## src/rtl/aes128_iter_core.sv

```systemverilog
// Iterative AES-128 encryptor: UNROLL rounds per clock, round keys expanded on the fly.
// Latency: accept edge E0, out_valid after edge E(10/UNROLL); back-to-back blocks with no bubble.
// Backpressure: result held in DONE until out_ready; in_ready only in IDLE or DONE&out_ready.
// Ports: clk/rst_n (async active-low); in_valid/in_ready + plaintext/key (128b, byte 0 = MSB);
//        out_valid/out_ready + ciphertext (128b); busy = FSM not IDLE.
module aes128_iter_core #(
  parameter int UNROLL  = 1,
  parameter bit OUT_REG = 1'b1
) (
  input  logic         clk,
  input  logic         rst_n,
  input  logic         in_valid,
  output logic         in_ready,
  input  logic [127:0] plaintext,
  input  logic [127:0] key,
  output logic         out_valid,
  input  logic         out_ready,
  output logic [127:0] ciphertext,
  output logic         busy
);

  generate
    if (UNROLL != 1 && UNROLL != 2 && UNROLL != 5 && UNROLL != 10) begin : g_bad_unroll
      $error("aes128_iter_core: UNROLL must be 1, 2, 5 or 10");
    end
  endgenerate

  localparam logic [3:0] STEP     = 4'(UNROLL);
  // r_rnd value at which the final group of rounds ends on round 10
  localparam logic [3:0] LAST_RND = 4'(11 - UNROLL);

  // Forward S-box, entry 0 in the top byte
  localparam logic [2047:0] SBOX_TBL = {
    128'h637c777bf26b6fc53001672bfed7ab76, 128'hca82c97dfa5947f0add4a2af9ca472c0,
    128'hb7fd9326363ff7cc34a5e5f171d83115, 128'h04c723c31896059a071280e2eb27b275,
    128'h09832c1a1b6e5aa0523bd6b329e32f84, 128'h53d100ed20fcb15b6acbbe394a4c58cf,
    128'hd0efaafb434d338545f9027f503c9fa8, 128'h51a3408f929d38f5bcb6da2110fff3d2,
    128'hcd0c13ec5f974417c4a77e3d645d1973, 128'h60814fdc222a908846eeb814de5e0bdb,
    128'he0323a0a4906245cc2d3ac629195e479, 128'he7c8376d8dd54ea96c56f4ea657aae08,
    128'hba78252e1ca6b4c6e8dd741f4bbd8b8a, 128'h703eb5664803f60e613557b986c11d9e,
    128'he1f8981169d98e949b1e87e9ce5528df, 128'h8ca1890dbfe6426841992d0fb054bb16
  };

  function automatic logic [7:0] sbox(input logic [7:0] b);
    logic [10:0] base;
    base = {~b, 3'b000};  // (255 - b) * 8
    return SBOX_TBL[base +: 8];
  endfunction

  function automatic logic [7:0] xtime(input logic [7:0] b);
    return {b[6:0], 1'b0} ^ (b[7] ? 8'h1b : 8'h00);
  endfunction

  function automatic logic [31:0] sub_word(input logic [31:0] w);
    return {sbox(w[31:24]), sbox(w[23:16]), sbox(w[15:8]), sbox(w[7:0])};
  endfunction

  function automatic logic [7:0] rcon(input logic [3:0] r);
    logic [7:0] rc;
    case (r)
      4'd1:    rc = 8'h01;
      4'd2:    rc = 8'h02;
      4'd3:    rc = 8'h04;
      4'd4:    rc = 8'h08;
      4'd5:    rc = 8'h10;
      4'd6:    rc = 8'h20;
      4'd7:    rc = 8'h40;
      4'd8:    rc = 8'h80;
      4'd9:    rc = 8'h1b;
      4'd10:   rc = 8'h36;
      default: rc = 8'h00;
    endcase
    return rc;
  endfunction

  function automatic logic [127:0] key_expand(input logic [127:0] k, input logic [7:0] rc);
    logic [31:0] w4, w5, w6, w7;
    w4 = k[127:96] ^ sub_word({k[23:0], k[31:24]}) ^ {rc, 24'h0};
    w5 = k[95:64] ^ w4;
    w6 = k[63:32] ^ w5;
    w7 = k[31:0]  ^ w6;
    return {w4, w5, w6, w7};
  endfunction

  function automatic logic [31:0] mix_col(input logic [31:0] c);
    logic [7:0] s0, s1, s2, s3;
    {s0, s1, s2, s3} = c;
    return {xtime(s0) ^ xtime(s1) ^ s1 ^ s2 ^ s3,
            s0 ^ xtime(s1) ^ xtime(s2) ^ s2 ^ s3,
            s0 ^ s1 ^ xtime(s2) ^ xtime(s3) ^ s3,
            xtime(s0) ^ s0 ^ s1 ^ s2 ^ xtime(s3)};
  endfunction

  // Byte i (column c = i/4, row r = i%4) lives at bits [127-8i -: 8]
  function automatic logic [127:0] aes_round(input logic [127:0] st, input logic [127:0] rk,
                                             input logic last);
    logic [127:0] sb, sr, mc;
    for (int i = 0; i < 16; i++) sb[8*i +: 8] = sbox(st[8*i +: 8]);
    for (int c = 0; c < 4; c++)
      for (int r = 0; r < 4; r++)
        sr[8*(15-(4*c+r)) +: 8] = sb[8*(15-(4*((c+r)%4)+r)) +: 8];
    for (int c = 0; c < 4; c++) mc[32*c +: 32] = mix_col(sr[32*c +: 32]);
    return (last ? sr : mc) ^ rk;
  endfunction

  typedef enum logic [1:0] {IDLE, ROUND, DONE} fsm_t;

  fsm_t         r_fsm, w_fsm_nxt;
  logic [127:0] r_state, r_rk;
  logic [3:0]   r_rnd;
  logic [127:0] w_st_nxt, w_rk_nxt;
  logic         w_accept, w_last;

  // Unrolled round chain: rounds r_rnd .. r_rnd+UNROLL-1 in one cycle
  always_comb begin : c_rounds
    logic [127:0] st, rk;
    logic [3:0]   r;
    st = r_state;
    rk = r_rk;
    r  = r_rnd;
    for (int u = 0; u < UNROLL; u++) begin
      r  = r_rnd + 4'(u);
      rk = key_expand(rk, rcon(r));
      st = aes_round(st, rk, r == 4'd10);
    end
    w_st_nxt = st;
    w_rk_nxt = rk;
  end

  always_ff @(posedge clk or negedge rst_n) begin
    if (!rst_n) r_fsm <= IDLE;
    else        r_fsm <= w_fsm_nxt;
  end

  always_comb begin
    w_fsm_nxt = r_fsm;
    in_ready  = 1'b0;
    out_valid = 1'b0;
    busy      = 1'b1;
    w_accept  = 1'b0;
    w_last    = (r_rnd == LAST_RND);
    case (r_fsm)
      IDLE: begin
        busy     = 1'b0;
        in_ready = 1'b1;
        if (in_valid) begin
          w_accept  = 1'b1;
          w_fsm_nxt = ROUND;
        end
      end
      ROUND: if (w_last) w_fsm_nxt = DONE;
      DONE: begin
        out_valid = 1'b1;
        in_ready  = out_ready;
        // Output handshake and next accept share the edge: no idle bubble
        if (out_ready) w_fsm_nxt = in_valid ? ROUND : IDLE;
        w_accept = out_ready & in_valid;
      end
      default: w_fsm_nxt = IDLE;
    endcase
  end

  always_ff @(posedge clk or negedge rst_n) begin
    if (!rst_n) begin
      r_state <= '0;
      r_rk    <= '0;
      r_rnd   <= '0;
    end else if (w_accept) begin
      r_state <= plaintext ^ key;
      r_rk    <= key;
      r_rnd   <= 4'd1;
    end else if (r_fsm == ROUND) begin
      r_state <= w_st_nxt;
      r_rk    <= w_rk_nxt;
      r_rnd   <= r_rnd + STEP;
    end
  end

  generate
    if (OUT_REG) begin : g_out_reg
      logic [127:0] r_ct;
      always_ff @(posedge clk or negedge rst_n) begin
        if (!rst_n)                         r_ct <= '0;
        else if (r_fsm == ROUND && w_last)  r_ct <= w_st_nxt;
      end
      assign ciphertext = r_ct;
    end else begin : g_out_state
      assign ciphertext = r_state;
    end
  endgenerate

endmodule

```

## config.mk

```make
export PLATFORM = ihp-sg13g2
export DESIGN_NAME = aes128_iter_core
export DESIGN_NICKNAME = d
export VERILOG_FILES = /design/src/rtl/aes128_iter_core.sv
export SDC_FILE = /design/constraint.sdc
export NUM_CORES = 2
export LEC_CHECK = 0
export ABC_AREA = 1
export CORE_MARGIN = 20
export CORE_UTILIZATION = 43
export CTS_CLUSTER_DIAMETER = 60
export CTS_CLUSTER_SIZE = 7
export DETAILED_ROUTE_END_ITERATION = 6
export DONT_BUFFER_PORTS = 1
export SETUP_SLACK_MARGIN = 0.1
export SYNTH_ARGS = -nofsm -noshare
export SYNTH_HDL_FRONTEND = slang
export SYNTH_SLANG_ARGS = --single-unit
```

## constraint.sdc

```tcl
create_clock -name clk -period 2 [get_ports clk]
set_input_delay 0.1 -clock clk [delete_from_list [all_inputs] [get_ports clk]]
set_output_delay 0.1 -clock clk [all_outputs]
set_load 0.1 [all_outputs]
```

==> impl_metrics.json <==
{
  "clock_sink_count": 390,
  "fmaxAchievable_ghz": 0.358,
  "hp-class": "input pin to async pin",
  "wl_metal2_mm": 275,
  "cp_max_fo": 5,
  "r2r_setup_slack_ns": -0.79,
  "antenna_found_initial": 26,
  "nets": 24061,
  "stdcell_count": 23880,
  "hold_viol_final": 34,
  "critical-path-top-delay-family": "simple AND/OR/NAND/NOR gates",
  "violations": "negative hold slack, max-fanout violations, negative setup slack",
  "grt_first_pass_wirelength_mm": 1060,
  "min_period_ns": 2.79,
  "drv_cap": 0,
  "slew-limit-headroom_pct": 76.6,
  "drv_fanout": 1,
  "cts_inserted_buffers": 99,
  "cts_tree": "done",
  "first_pass_iters": 7,
  "clk_latency_ns": 0.39,
  "clockBufferDepth": 3,
  "wl_metal4_mm": 160,
  "arrival_ns": 3.05,
  "cp-end-kind": "register",
  "port_buffers": 0,
  "drc": 0,
  "fin_ws_ns": -0.795,
  "yosys.cell_types.count": 36,
  "synthMuxAreaShare_pct": 0,
  "start_util_pct": 43.3,
  "dp_slack_ns": -0.795,
  "final_common_cell": "buf_1",
  "synth_area_sq_um": 173000,
  "dpl.hpwl_mm": 614,
  "rsz0062_at_grt": "yes",
  "grt_max_degree": 40,
  "cts_root_buf": "buf_16",
  "gr-total-overflow": 0,
  "cpMaxStageDelayCell": "xnor2_1",
  "skew_ns": 0.0283,
  "placed_cells": 22185,
  "drt_iter0_drc": 20401,
  "r2r-end": "ciphertext[54]$_DFFE_PN0P_",
  "fin_crit_sh_pct": 140,
  "ys.warnings.count": 1,
  "status": "finished, violations left",
  "slowest_delay_ns": 0.24,
  "htree_levels": 4,
  "slew_viol_final": 0,
  "grt_use_total_pct": 20.1,
  "synth_xor_area_share_pct": 4.47,
  "drive_gt1_share_pct": 26.0,
  "reg2reg_from": "r_state[106]$_DFFE_PN0P_",
  "syn_avg_cell_area_sq_um": 10.1,
  "finalWirelength_mm": 785,
  "synthSimpleGateAreaFrac_pct": 51.3,
  "final_cell_mix": "buf_1 (5445), nand2_1 (4172), nand2_2 (2164)",
  "io_pins": 391,
  "worstMarginPinSlew_ns": 0.587,
  "dieArea_sq_um": 456000,
  "ant_nets": 0,
  "die_h_um": 675,
  "synth_compound_area_share_pct": 15.3,
  "wire_per_inst_um": 32.9,
  "clkTransAtPathRegs_ns": 0.02,
  "synthToLayoutAreaGrowth_pct": 40.2,
  "gp_congestion": 0.734,
  "critPathKind": "register to register",
  "wl_metal3_mm": 319,
  "critPathLaunchType": "register",
  "synth_comb_area_leader": "simple AND/OR/NAND/NOR gates",
  "critical_path_required_ns": 2.26,
  "grt_pass1_vias": 138008,
  "r2r_cells": 25,
  "hold_ws_ns": -0.108,
  "num_vias": 157774,
  "core_sq_um": 401000,
  "ys_seq_area_share_pct": 11.0,
  "core.rowCount": 167,
  "n_tap_cell": 0,
  "syn-num-nets": 17360,
  "worst_path_most_repeated_cell": "nand2_2",
  "setup_viol": 363,
  "viasPerCell": 6.61,
  "cp_num_buf_inv": 7,
  "synth_cells": 17100,
  "final_util_pct": 60.7,
  "ys_seq_elements": 390,
  "die_w_um": 675
}
logic make-up (layout without fill, tap and decap cells):
| group | Yosys count | in the layout |
|---|---|---|
| buf+inv | 2475 | 9243 |
| simple gates | 10869 | 10869 |
| xor+xnor | 534 | 534 |
| compound gates | 2832 | 2832 |
| other cells | 0 | 12 |
| flops | 390 | 390 |
synthesized netlist by cell type (all sizes together):
library cell / number / area (sq um)
a21o: 33 / 419
a21oi: 1655 / 15300
a221oi: 9 / 131
a22oi: 187 / 2030
and2: 62 / 562
and3: 7 / 88.9
buf: 1532 / 24800
dfrbpq: 390 / 19100
inv: 943 / 6350
nand2: 6336 / 49200
nand2b: 225 / 2160
nand3: 2028 / 18400
nand3b: 74 / 940
nand4: 41 / 446
nor2: 1741 / 13900
nor2b: 178 / 1640
nor3: 170 / 1580
nor4: 3 / 32.7
o21ai: 948 / 8600
or2: 4 / 36.3
xnor2: 470 / 6820
xor2: 64 / 929
flip-flops by register name, indices dropped and copies added (netlist names):
register    cells
r_rk          128
r_rnd           4
r_fsm           2
ciphertext    128
r_state       128
metrics by stage:
| step | cell area (sq um) | setup TNS, ns |
|---|---|---|
| after floorplan | 174000 | 0 |
| after global placement | 209000 | -157.64 |
| after detailed placement | 209000 | -173.87 |
| after CTS | 233000 | -106.21 |
| after global routing | 243000 | -208.56 |
| final | 243000 | -170.75 |
worst max-delay path by stage:
stage	start	endpoint	depth (start not counted)
after floorplan	r_state[81]$_DFFE_PN0P_	ciphertext[124]$_DFFE_PN0P_	24
after global placement	r_state[32]$_DFFE_PN0P_	r_state[3]$_DFFE_PN0P_	25
after detailed placement	r_state[98]$_DFFE_PN0P_	r_state[68]$_DFFE_PN0P_	24
after CTS	r_state[32]$_DFFE_PN0P_	r_state[3]$_DFFE_PN0P_	23
after global routing	r_state[98]$_DFFE_PN0P_	r_state[87]$_DFFE_PN0P_	29
final	r_state[106]$_DFFE_PN0P_	ciphertext[54]$_DFFE_PN0P_	25
worst reg2reg max path: cells and delay by family (launching register included):
family                    cells  stage delay [ns]
AOI/OAI and AO/OA             1             0.05
xor gates and xnor gates      2             0.42
buffers and inverters         7             0.75
DFF                           1             0.23
and+or+nand+nor              15             1.22
layer usage:
metal / global-route usage, % / part of all wire [%] / up-vias
Metal1: - / - / 68650
Metal2: 41.2 / 35 / 69029
Metal3: 31.8 / 41 / 17837
Metal4: 7.16 / 20 / 2258
Metal5: 1.64 / 3.9 / -
repair_timing:
action	in CTS	in global routing
setup buffers	762	520
hold buffers	221	3
pin swaps	943	1163
endpoints found under the setup margin	378	385
endpoints found under the hold margin	252	2
gates resized for setup	1746	1310
cell type report:
class | instances | area, sq um
inverters | 943 | 6710
diodes | 12 | 65.3
fillers | 21894 | 157000
clock buffers | 141 | 5920
repair buffers | 8132 | 80600
flip-flops and latches | 390 | 19200
clock inverters | 27 | 232
multi-input cells | 14235 | 130000
Power is left out: the tool's default activity adds up to more than one toggle a clock period on the data nets, which glitch-free logic cannot reach.
